--- src/rtl/decimal_digit_scanner.sv ---
// decimal_digit_scanner: binary-to-BCD converter (iterative shift-add-3) feeding
// a display register, plus a free-running digit scanner that emits one
// decoder digit code and a one-hot digit select per refresh slot.
module decimal_digit_scanner #(
    parameter int DIGITS      = 4,
    parameter int WIDTH       = 14,
    parameter int REFRESH_DIV = 50000
) (
    input  logic              Clock,
    input  logic              ResetN,
    input  logic [WIDTH-1:0]  Value,
    input  logic              Load,
    input  logic              BlankZeros,
    output logic              Busy,
    output logic              Done,
    output logic              Overflow,
    output logic [9:0]        Number,
    output logic [DIGITS-1:0] DigitSelect
);

    localparam int BCD_W = 4 * DIGITS;
    localparam int CNT_W = $clog2(WIDTH + 1);
    localparam int IDX_W = $clog2(DIGITS);
    localparam int PRE_W = $clog2(REFRESH_DIV);

    // Largest value that fits in DIGITS decimal digits (10^DIGITS - 1).
    function automatic logic [63:0] max_decimal(input int n);
        logic [63:0] p;
        p = 64'd1;
        for (int i = 0; i < n; i++) begin
            p = p * 64'd10;
        end
        return p - 64'd1;
    endfunction

    localparam logic [63:0] MAX_VALUE = max_decimal(DIGITS);

    typedef enum logic [1:0] {
        S_IDLE,
        S_SHIFT,
        S_DONE
    } state_e;

    state_e             state_q;
    logic [WIDTH-1:0]   bin_q;
    logic [BCD_W-1:0]   bcd_q;
    logic [BCD_W-1:0]   bcd_d;
    logic [CNT_W-1:0]   cnt_q;
    logic               ovf_q;
    logic               busy_q;
    logic               done_q;
    // Display digits; nibble 4'hF marks a blanked digit (never produced by BCD).
    logic [BCD_W-1:0]   disp_q;
    logic [PRE_W-1:0]   pre_q;
    logic [IDX_W-1:0]   idx_q;
    logic [DIGITS-1:0]  blank_mask;
    logic [3:0]         cur_digit;
    logic               zero_run;

    // Add-3 correction of every BCD nibble that is 5 or more, ahead of the shift.
    // NOTE: combinational blocks assign a default first so no latch is inferred.
    always_comb begin
        bcd_d = bcd_q;
        for (int i = 0; i < DIGITS; i++) begin
            if (bcd_q[4*i +: 4] >= 4'd5) begin
                bcd_d[4*i +: 4] = bcd_q[4*i +: 4] + 4'd3;
            end
        end
    end

    // Conversion FSM with registered Busy/Done/Overflow and the display register.
    // NOTE: sequential state uses non-blocking assignments so every register
    // samples the pre-edge values of the others.
    always_ff @(posedge Clock or negedge ResetN) begin
        if (!ResetN) begin
            state_q <= S_IDLE;
            bin_q   <= '0;
            bcd_q   <= '0;
            cnt_q   <= '0;
            ovf_q   <= 1'b0;
            busy_q  <= 1'b0;
            done_q  <= 1'b0;
            disp_q  <= '0;
        end else begin
            busy_q <= 1'b0;
            done_q <= 1'b0;
            case (state_q)
                S_IDLE, S_DONE: begin
                    if (Load) begin
                        bin_q   <= Value;
                        bcd_q   <= '0;
                        cnt_q   <= CNT_W'(WIDTH);
                        ovf_q   <= (64'(Value) > MAX_VALUE);
                        state_q <= S_SHIFT;
                    end else begin
                        state_q <= S_IDLE;
                    end
                end
                S_SHIFT: begin
                    if (cnt_q != '0) begin
                        {bcd_q, bin_q} <= {bcd_d[BCD_W-2:0], bin_q, 1'b0};
                        cnt_q          <= cnt_q - CNT_W'(1);
                        busy_q         <= 1'b1;
                    end else begin
                        // All bits shifted in: publish result (or blanks on overflow).
                        disp_q  <= ovf_q ? '1 : bcd_q;
                        done_q  <= 1'b1;
                        state_q <= S_DONE;
                    end
                end
                default: state_q <= S_IDLE;
            endcase
        end
    end

    // Free-running refresh prescaler and digit index, independent of the FSM.
    always_ff @(posedge Clock or negedge ResetN) begin
        if (!ResetN) begin
            pre_q <= '0;
            idx_q <= '0;
        end else if (pre_q == PRE_W'(REFRESH_DIV - 1)) begin
            pre_q <= '0;
            idx_q <= (idx_q == IDX_W'(DIGITS - 1)) ? '0 : idx_q + IDX_W'(1);
        end else begin
            pre_q <= pre_q + PRE_W'(1);
        end
    end

    // Leading-zero mask: digit i>0 is blankable when it and all higher digits are 0.
    always_comb begin
        zero_run   = 1'b1;
        blank_mask = '0;
        for (int i = DIGITS - 1; i > 0; i--) begin
            zero_run      = zero_run && (disp_q[4*i +: 4] == 4'd0);
            blank_mask[i] = zero_run;
        end
    end

    // Digit code for the currently scanned digit.
    always_comb begin
        cur_digit = disp_q[4*int'(idx_q) +: 4];
        if ((BlankZeros && blank_mask[idx_q]) || (cur_digit > 4'd9)) begin
            Number = '1;
        end else if (cur_digit == 4'd0) begin
            Number = '0;
        end else begin
            Number = 10'd1 << (cur_digit - 4'd1);
        end
    end

    assign DigitSelect = DIGITS'(1) << idx_q;
    assign Busy        = busy_q;
    assign Done        = done_q;
    assign Overflow    = ovf_q;

endmodule

--- config.mk ---
export PLATFORM = ihp-sg13g2
export DESIGN_NAME = decimal_digit_scanner
export DESIGN_NICKNAME = d
export VERILOG_FILES = /design/src/rtl/decimal_digit_scanner.sv
export SDC_FILE = /design/constraint.sdc
export NUM_CORES = 1
export LEC_CHECK = 0
export BUFFER_PORTS_ARGS = -buffer_cell sg13g2_buf_2
export CAP_MARGIN = 0
export CORE_ASPECT_RATIO = 0.6
export CORE_MARGIN = 25
export CORE_UTILIZATION = 41
export DETAILED_ROUTE_END_ITERATION = 10
export GPL_TIMING_DRIVEN = 0
export PLACE_DENSITY = 0.65
export SLEW_MARGIN = 40
export SYNTH_ARGS = -nofsm -noshare
export SYNTH_HDL_FRONTEND = slang
export SYNTH_SLANG_ARGS = --single-unit
--- constraint.sdc ---
create_clock -name Clock -period 1.5 [get_ports Clock]
set_input_delay 0.075 -clock Clock [delete_from_list [all_inputs] [get_ports Clock]]
set_output_delay 0.075 -clock Clock [all_outputs]
set_load 0.01 [all_outputs]
==> metrics.txt, run 1 <==
number of design-rule violations left by the first detailed-router iteration 190; total clock buffers created by CTS 17; Tot GR Track Use 5.50%; worst r2r path cells 7; root buffer cell sg13g2_buf_8; count of distinct cell types in the synthesized netlist 32; result of the run complete, but fails checks; share of the clock period used by the worst path after layout 95.1%; syn nets 400; Min-Delay Path Class input port to flop; placement-stage worst setup slack -92.2 ps; top-level port count 35; Sinks on Clock Net 73; area enclosed by the die boundary 32400 um^2; Die W 216 um; initial antenna violation count 0; remaining design rule violation count 0; post-route clock skew 5.05 ps; maximum number of pins on one net before global-route repair 17; starting utilization of the core area 43.4%; register share of total power 46.8%; layout cell share with drive strength beyond 1 15.7%; Critical R2R Launch cnt_q[0]; startpoint types flop; FP Rows 25; P_int 6.19 mW; routed length on Metal2 6400 um; largest incremental delay on the critical path 270 ps; GRT Residual Overflow 0; routed length on Metal4 198 um; sequential cell area 3580 um^2; violations in the final reports fanout limit; per-instance average area after synthesis 17.8 um^2; maxcap violations 0; setup repair after global routing missed its margin no; post-route worst setup slack 73.1 ps; TritonCTS clock tree done; final setup violation count 0; leakage component of the power 523 nW; Pins Over Slew Limit 0; Placed Instances 443; global placement routability congestion 0.464; area taken by multi-input logic gates 2800 um^2; Max Clock Freq 0.701 GHz; Worst Path Max Fanout 8; switching share of power 24.8%; die span in y 150 um; core box area 15600 um^2; number of nets still failing antenna checks after routing 0; share of synthesized area occupied by flip-flops and latches 52.7%; CP dominant cell by count sg13g2_buf_8; kind of end point of the critical path flop; switching power 2.04 mW; Final Hold Vio Count 0; later-pin clock latency in the skew report 290 ps; Antenna diodes 0; Power per Cell Area 1000 nW/um^2; Comb power frac 25.6%; vias in the first global route 3168; end of the worst register-to-register path bin_q[3]; WP data arrival 1600 ps; CP startpoint cnt_q[0]; chain of cells forming the critical path buf_8, or4_1, a22oi_1, buf_4, buf_8, buf_1, mux2_1; relative slew slack 82.0%; CP max-delay cell sg13g2_or4_1; Via-to-Cell Ratio 6.34; average detailed-routed wire length per instance 27.4 um; number of nets in the finished design 483; IR Drop Worst-Case VDD 0.0304 V; Clock Power Share 27.6%; post-route non-filler standard cell count 470; Area growth, synth to finish 20.6%; Port-buffer cells 34; Metal3 Routed Length 6290 um; total length of routed wires 12900 um; clock transition at the registers of the reported paths 30 ps; wire length of the first global-routing pass 20200 um; Synth Warn # 1; detailed placement HPWL 9930 um; capturing element of the worst setup path bin_q[3]; first-pass iteration count of the detailed router 4; FILL cells 875; minimum setup slack among reg-to-reg paths 70 ps; time the worst path needs with I/O delays and setup 1430 ps; required time of the worst setup path 1680 ps; detailed-route via count 2979; max-fanout violation count 1; Worst Tran Pin Value 451 ps; category of the most critical setup path flop to flop; cell area after synthesis 6790 um^2; Clock Tree Buf Depth 2; H-tree Lvls 4; Synth Register Bits 73; count of mapped cells out of synthesis 382; inserted tap cell count 0
[cell families (layout without fill, tap and decap cells)]
group,count (synthesis),count (layout),share of synthesized area (%)
buffers and inverters,50,138,6.17
XOR/XNOR,20,20,4.27
multiplexers,28,28,8.66
flip-flops,73,73,52.7
AO/OA/AOI/OAI,78,78,10.8
AND/OR/NAND/NOR,133,133,17.4
[sequential cells by signal, indices dropped and copies added (netlist names)]
| register | count |
|---|---|
| Busy | 1 |
| Done | 1 |
| Overflow | 1 |
| bcd_q | 16 |
| bin_q | 14 |
| cnt_q | 4 |
| disp_q | 16 |
| idx_q | 2 |
| pre_q | 16 |
| state_q | 2 |
[worst min-delay path by stage]
stage / to / cells after the start / startpoint
2_1_floorplan: Busy / 0 / ResetN
3_3_place_gp: bin_q[0] / 3 / Value[0]
3_5_place_dp: bin_q[0] / 3 / Value[0]
4_1_cts: bin_q[2] / 3 / Value[2]
5_1_grt: bin_q[2] / 3 / Value[2]
6_report: bin_q[1] / 3 / Value[1]
[final cells by class]
cell class,instances,share of cell area (%)
timing repair buffer,66,7.66
clock inverter,7,0.465
inverter,30,1.99
multi-input combinational,259,34.2
buffer,18,2.86
clock buffer,17,9.15
sequential,73,43.7
[placed cells by master (no fill, tap or decap), types with 5 or more instances in the layout]
master / instances
sg13g2_buf_8: 7
sg13g2_nand2b_1: 10
sg13g2_xnor2_1: 16
sg13g2_nor2b_1: 6
sg13g2_o21ai_1: 62
sg13g2_nor2_1: 25
sg13g2_buf_1: 30
sg13g2_nand3_1: 22
sg13g2_nor4_1: 16
sg13g2_a21oi_1: 8
sg13g2_dfrbpq_1: 71
sg13g2_nand2_1: 28
sg13g2_or2_1: 7
sg13g2_a21o_1: 5
sg13g2_buf_16: 17
sg13g2_mux2_1: 24
sg13g2_buf_2: 42
sg13g2_inv_1: 37
[power groups by stage]
stage / clock [mW] / sequential, mW / combinational (mW)
2_1_floorplan: 0 / 3.76 / 1.50
3_3_place_gp: 0 / 3.86 / 1.91
3_5_place_dp: 0 / 3.87 / 2.05
4_1_cts: 2.29 / 3.85 / 2.09
5_1_grt: 2.37 / 3.91 / 2.32
6_report: 2.27 / 3.85 / 2.11
[critical path: cells and delay by family, from the launching register on]
family	cells	cell delay (ps)
mux	1	210
buf+inv	4	540
compound gates	1	100
simple gates	1	270
flops	1	180
[layer usage]
layer,up-vias,GRT usage (%),share of wire [%]
Metal1,1554,-,-
Metal2,1361,12.6,50
Metal3,62,9.70,49
Metal4,2,0,1.5
Metal5,-,0,0.047
[metrics by stage]
| step | setup TNS [ps] | util, % | power, mW | hold WS (ps) | cell area (um^2) |
|---|---|---|---|---|---|
| floorplan | 0 | - | 5.26 | 172 | 6790 |
| CTS | 0 | 52.2 | 8.24 | 43.2 | 8160 |
| global placement | 0 | 45.4 | 5.78 | 255 | 7100 |
| finish | 0 | 52.3 | 8.23 | 63.6 | 8190 |
| detailed placement | -413 | 46.6 | 5.92 | 258 | 7300 |
| global route | 0 | 52.3 | 8.60 | 50.0 | 8190 |
[synth_stat cells]
cell type | count | area, um^2
sg13g2_and3_1 | 1 | 12.7
sg13g2_a21oi_1 | 8 | 72.6
sg13g2_buf_8 | 5 | 118
sg13g2_nor2_2 | 1 | 10.9
sg13g2_nand3_1 | 22 | 200
sg13g2_or4_1 | 1 | 14.5
sg13g2_xor2_1 | 4 | 58.1
sg13g2_mux2_1 | 24 | 435
sg13g2_nor4_2 | 1 | 21.8
sg13g2_a221oi_1 | 1 | 14.5
sg13g2_nand2_1 | 28 | 203
sg13g2_nor2_1 | 25 | 181
sg13g2_and4_1 | 1 | 14.5
sg13g2_or2_1 | 7 | 63.5
sg13g2_buf_1 | 8 | 58.1
sg13g2_or3_1 | 1 | 12.7
sg13g2_inv_1 | 30 | 163
sg13g2_dfrbpq_1 | 73 | 3580
sg13g2_and2_1 | 3 | 27.2
sg13g2_nand4_1 | 4 | 43.5
sg13g2_xnor2_1 | 16 | 232
sg13g2_a21o_1 | 5 | 63.5
sg13g2_nor4_1 | 16 | 174
sg13g2_nand2b_1 | 10 | 90.7
sg13g2_mux4_1 | 4 | 152
sg13g2_nor2b_1 | 7 | 63.5
sg13g2_buf_2 | 4 | 36.3
sg13g2_nand3b_1 | 1 | 12.7
sg13g2_nor3_1 | 4 | 36.3
sg13g2_a22oi_1 | 2 | 21.7
sg13g2_buf_4 | 3 | 43.5
sg13g2_o21ai_1 | 62 | 562
[what timing repair did]
item                       CTS  global route
setup endpoints to repair   14            10
hold buffers                 2             0
setup buffers                3             1
gates resized for setup      9             7
hold endpoints to repair     2             0
pin swaps                    1             3
No activity file was read; power rests on OpenSTA's default activity.
==> run 2: changes to the inputs <==
==> constraint.sdc (replaced) <==
create_clock -name Clock -period 1.5 [get_ports Clock]
set_input_delay 0.15 -clock Clock [delete_from_list [all_inputs] [get_ports Clock]]
set_output_delay 0.15 -clock Clock [all_outputs]
set_load 0.01 [all_outputs]
==> run 2 against run 1 <==
  * The flow still finishes with violations (fanout limit)
  * Combinational power hardly changed
  * Core utilization is 0.22 points higher
  * Final cell count is 0.43% higher
  * Highest routed layer is now Metal4
  * Maximum frequency is 3.6% lower
  * Critical endpoint is now Number[7]
  * Flip-flop and latch count stayed put
  * Sequential share of layout area is 0.18 points lower
  * Clock skew hardly changed
  * Via count is 0.40% lower
  * Global-route usage hardly changed
  * Critical path type is now flop to primary output
  * Clock power hardly changed
  * First-iteration DRC count is 3.2% lower
  * Power is 0.30% higher
==> metrics.txt, run 2 (synthesis gave the netlist of run 1 again) <==
highest-count cells in the layout ignoring fill and taps sg13g2_dfrbpq_1, sg13g2_o21ai_1, sg13g2_buf_2; TritonCTS clock tree done; maximum number of pins on one net before global-route repair 17; final setup violation count 0; most frequent standard cell in the layout excluding fill and tap cells sg13g2_dfrbpq_1; remaining design rule violation count 0; global placement routability congestion 0.464; Via-to-Cell Ratio 6.29; relative slew slack 82.0%; initial antenna violation count 0; total clock buffers created by CTS 17; wire length of the first global-routing pass 20200 um; WP data arrival 1330 ps; share of the clock period used by the worst path after layout 98.7%; Clock Tree Buf Depth 2; layout cell share with drive strength beyond 1 16.7%; vias in the first global route 3158; area enclosed by the die boundary 32400 um^2; GRT Residual Overflow 0; number of nets in the finished design 485; Final Hold Slack 31.5 ps; clock transition at the registers of the reported paths 30 ps; Die W 216 um; Area growth, synth to finish 21.1%; Sinks on Clock Net 73; post-route worst setup slack 19.4 ps; category of the most critical setup path flop to primary output; max-fanout violation count 1; number of nets still failing antenna checks after routing 0; setup repair after global routing missed its margin yes; die span in y 150 um; FP Rows 25; IR Drop Worst-Case VDD 0.0305 V; Worst Tran Pin Value 451 ps; root buffer cell sg13g2_buf_8; number of design-rule violations left by the first detailed-router iteration 184; core box area 15600 um^2; total length of routed wires 12900 um; starting utilization of the core area 43.4%; largest registers in the final layout bcd_q x16, disp_q x16, pre_q x16; Tot GR Track Use 5.49%; Worst Path Max Fanout 8; Power per Cell Area 1000 nW/um^2; inserted tap cell count 0; H-tree Lvls 4; leakage component of the power 520 nW; placement-stage worst setup slack -95.0 ps; average detailed-routed wire length per instance 27.4 um; startpoint types flop; total power after layout 8.25 mW; Hold Buf Count CTS 0; required time of the worst setup path 1350 ps; time the worst path needs with I/O delays and setup 1480 ps; Max Clock Freq 0.675 GHz; Antenna diodes 0; first-pass iteration count of the detailed router 4; violations in the final reports fanout limit; post-route clock skew 5.05 ps; detailed-route via count 2967; Min-Delay Path Class input port to flop; later-pin clock latency in the skew report 290 ps; maxcap violations 0; Port-buffer cells 34; Final Hold Vio Count 0; detailed placement HPWL 9930 um; final core utilization 52.6%; Pins Over Slew Limit 0; result of the run complete, but fails checks; top-level port count 35; kind of end point of the critical path primary output
## run 2: changes by cell type in the layout (fill, tap and decap cells not counted), sizes merged
cell         before  now
dlygate4sd3       2    0
buf              99  103
## run 2: cell type report
cell class              count  area [um^2]
multi-input cells         259         2830
repair buffers             67          628
plain buffers              19          243
clock buffers              17          749
flip-flops and latches     73         3580
clock inverters             7         38.1
inverters                  30          163
fillers                   876         7420
## run 2: path summary, 6_finish.rpt
check,from,endpoint,slack (ps),cells past startpoint
max in group asynchronous,ResetN,disp_q[6],560,5
worst max-delay path,idx_q[1],Number[7],20,7
worst max register to register,cnt_q[0],bin_q[3],70,7
min in group asynchronous,ResetN,disp_q[9],360,3
worst min register to register,bin_q[0],bin_q[0],290,2
worst min-delay path,Value[0],bin_q[0],30,3
## run 2: power by group
group / switching, mW / total, mW / internal [mW]
clock network: 0.660 / 2.27 / 1.61
registers: 0.350 / 3.86 / 3.51
logic: 1.04 / 2.12 / 1.08
total: 2.05 / 8.25 / 6.20
## run 2: stage by stage
step	TNS [ps]	instance area, um^2	std cells
2_1_floorplan	0	6790	382
3_3_place_gp	0	7100	416
3_5_place_dp	-979	7300	443
4_1_cts	0	8170	470
5_1_grt	-411	8230	472
6_report	0	8230	472
## run 2: critical path: stages, from the launching register on
cell and delay, ps:
sg13g2_dfrbpq_2 210, sg13g2_buf_16 90, sg13g2_mux4_1 240, sg13g2_o21ai_1 120
sg13g2_buf_2 110, sg13g2_buf_8 80, sg13g2_nand3_1 90, sg13g2_buf_2 110
## run 2: routing by layer
metal,global-route usage (%),vias up,wire length (um)
Metal4,0,0,180
Metal5,0,-,0
Metal1,-,1558,-
Metal3,9.70,51,6300
Metal2,12.6,1358,6460
## run 2: what timing repair did
item                                   CTS  global route
gates resized for setup                 16             6
endpoints found under the hold margin    0             0
setup endpoints to repair               14            10
pin swaps                                1             2
setup buffers                            4             3
==> run 3: changes to the inputs <==
--- a/config.mk
+++ b/config.mk
@@ -5,14 +5,15 @@
 export SDC_FILE = /design/constraint.sdc
 export NUM_CORES = 1
 export LEC_CHECK = 0
-export BUFFER_PORTS_ARGS = -buffer_cell sg13g2_buf_2
 export CAP_MARGIN = 0
 export CORE_ASPECT_RATIO = 0.6
 export CORE_MARGIN = 25
 export CORE_UTILIZATION = 41
+export CTS_BUF_LIST = sg13g2_buf_16
 export DETAILED_ROUTE_END_ITERATION = 10
+export DONT_BUFFER_PORTS = 1
 export GPL_TIMING_DRIVEN = 0
-export PLACE_DENSITY = 0.65
+export PLACE_DENSITY = 0.62
 export SLEW_MARGIN = 40
 export SYNTH_ARGS = -nofsm -noshare
 export SYNTH_HDL_FRONTEND = slang
==> run 3 against run 2 <==
  * The flow still finishes with violations (fanout limit)
  * Setup slack better by 54 ps
  * Via count is 6.4% lower
  * Sequential share of layout area is 2.4 points higher
  * Register-to-register slack better by 40 ps
  * Critical endpoint is now Number[5]
  * Final area is 5.4% lower
  * Non-clock buffer count is 49 lower
  * Final cell count is 10% lower
  * Maximum frequency is 3.8% higher
==> metrics.txt, run 3 (synthesis gave the netlist of run 1 again) <==
result of the run complete, but fails checks; violations in the final reports fanout limit; WP buf/inv 4; switching power 1.96 mW; Pins Over Slew Limit 0; maxcap violations 0; FP Rows 25; CP startpoint idx_q[1]; layout cell share with drive strength beyond 1 8.98%; maximum number of pins on one net before global-route repair 74; Port-buffer cells 0; Final Hold Vio Count 0; WP data arrival 1280 ps; detailed-route via count 2777; post-route clock skew 4.13 ps; Worst Path Max Fanout 8; Sinks on Clock Net 73; Min-Delay Path Class input port to async pin; top-level port count 35; Clock Tree Buf Depth 2; highest-count cells in the layout ignoring fill and taps sg13g2_dfrbpq_1, sg13g2_o21ai_1, sg13g2_inv_1; number of nets still failing antenna checks after routing 0; die span in y 150 um; leakage component of the power 546 nW; required time of the worst setup path 1350 ps; Worst Tran Pin Value 443 ps; max-fanout violation count 1; global placement routability congestion 0.435; first-pass iteration count of the detailed router 4; most frequent standard cell in the layout excluding fill and tap cells sg13g2_dfrbpq_1; final core utilization 49.7%; number of design-rule violations left by the first detailed-router iteration 104; cell class contributing the biggest share of worst-path delay buffers and inverters; detailed placement HPWL 8970 um; wire length of the first global-routing pass 19400 um; Die W 216 um; time the worst path needs with I/O delays and setup 1430 ps; register share of total power 47.9%; minimum setup slack among reg-to-reg paths 110 ps; core box area 15600 um^2; capturing element of the worst setup path Number[5]; P_int 6.13 mW; relative slew slack 82.3%; Area growth, synth to finish 14.6%; Tot GR Track Use 5.29%; average detailed-routed wire length per instance 29.1 um; TritonCTS clock tree done; end of the worst register-to-register path bin_q[12]; inserted tap cell count 0; Final Hold Slack 39.8 ps; area enclosed by the die boundary 32400 um^2; chain of cells forming the critical path buf_4, buf_8, mux4_1, o21ai_1, buf_2, buf_1, nand3_1; largest incremental delay on the critical path 230 ps; root buffer cell sg13g2_buf_16; vias in the first global route 2913; Clock Power Share 28.5%; CP max-delay cell sg13g2_mux4_1; Power per Cell Area 1040 nW/um^2; Max Clock Freq 0.701 GHz; switching share of power 24.2%; Via-to-Cell Ratio 6.57; number of nets in the finished design 436; kind of end point of the critical path primary output; IR Drop Worst-Case VDD 0.0112 V; total clock buffers created by CTS 17; Comb power frac 23.6%; H-tree Lvls 4; later-pin clock latency in the skew report 210 ps; GRT Residual Overflow 0; Antenna diodes 0; remaining design rule violation count 0; largest registers in the final layout bcd_q x16, disp_q x16, pre_q x16; total power after layout 8.09 mW; starting utilization of the core area 43.4%; Critical R2R Launch cnt_q[1]; share of the clock period used by the worst path after layout 95.1%; worst r2r path cells 6; total length of routed wires 12300 um; startpoint types flop; final setup violation count 0; category of the most critical setup path flop to primary output; clock transition at the registers of the reported paths 20 ps; cell count along the critical path 7; FILL cells 873; initial antenna violation count 0
[run 3: worst reg2reg max path, delay by kind of cell, from the launching register on]
| family | cells | stage delay (ps) |
|---|---|---|
| buffers and inverters | 3 | 440 |
| AND/OR/NAND/NOR | 1 | 300 |
| flip-flops | 1 | 220 |
| multiplexers | 1 | 210 |
| AO/OA/AOI/OAI | 1 | 100 |
[run 3: power groups by stage]
stage               Sequential [mW]  Combinational [mW]  Clock (mW)
floorplan                      3.76                1.50           0
global placement               3.87                1.78           0
detailed placement             3.88                1.89           0
CTS                            3.87                1.91        2.34
global route                   3.93                2.13        2.42
finish                         3.87                1.91        2.31
[run 3: area by class of cell]
cell class	instances	area, um^2	share of cell area, %
sequential	73	3580	46.0
multi-input combinational	259	2800	36.0
buffer	20	256	3.29
timing repair buffer	17	178	2.29
clock inverter	7	38.1	0.490
inverter	30	163	2.10
clock buffer	17	771	9.91
[run 3: metrics by stage]
step	setup TNS, ps	std cells	setup slack (ps)	area (um^2)
floorplan	0	382	445	6790
global placement	0	382	283	6790
detailed placement	-298	395	-78.3	6890
CTS	0	420	4.92	7710
global route	-4.59	423	-4.59	7780
finish	0	423	73.8	7780
[run 3: worst min path at each step]
stage / slack (ps) / start / end / depth (start not counted)
6_report: 40 / ResetN / pre_q[8] / 0
5_1_grt: 30 / ResetN / pre_q[8] / 0
4_1_cts: 30 / Value[0] / bin_q[0] / 2
3_5_place_dp: 270 / Value[13] / Overflow / 2
3_3_place_gp: 260 / Value[13] / Overflow / 2
2_1_floorplan: 250 / ResetN / Busy / 0
[run 3: timing repair]
action,in CTS,in global routing
setup buffers,1,1
resized for setup,3,10
endpoints found under the hold margin,0,0
hold buffers,0,0
setup endpoints to repair,15,16
gates cloned,0,0
pin swaps,1,4
[run 3: routing by layer]
| metal | share of wire (%) | routed length, um | track usage (%) |
|---|---|---|---|
| Metal3 | 48 | 5930 | 9.27 |
| Metal4 | 1.7 | 213 | 0 |
| Metal5 | 0 | 0 | 0 |
| Metal2 | 50 | 6160 | 12.3 |
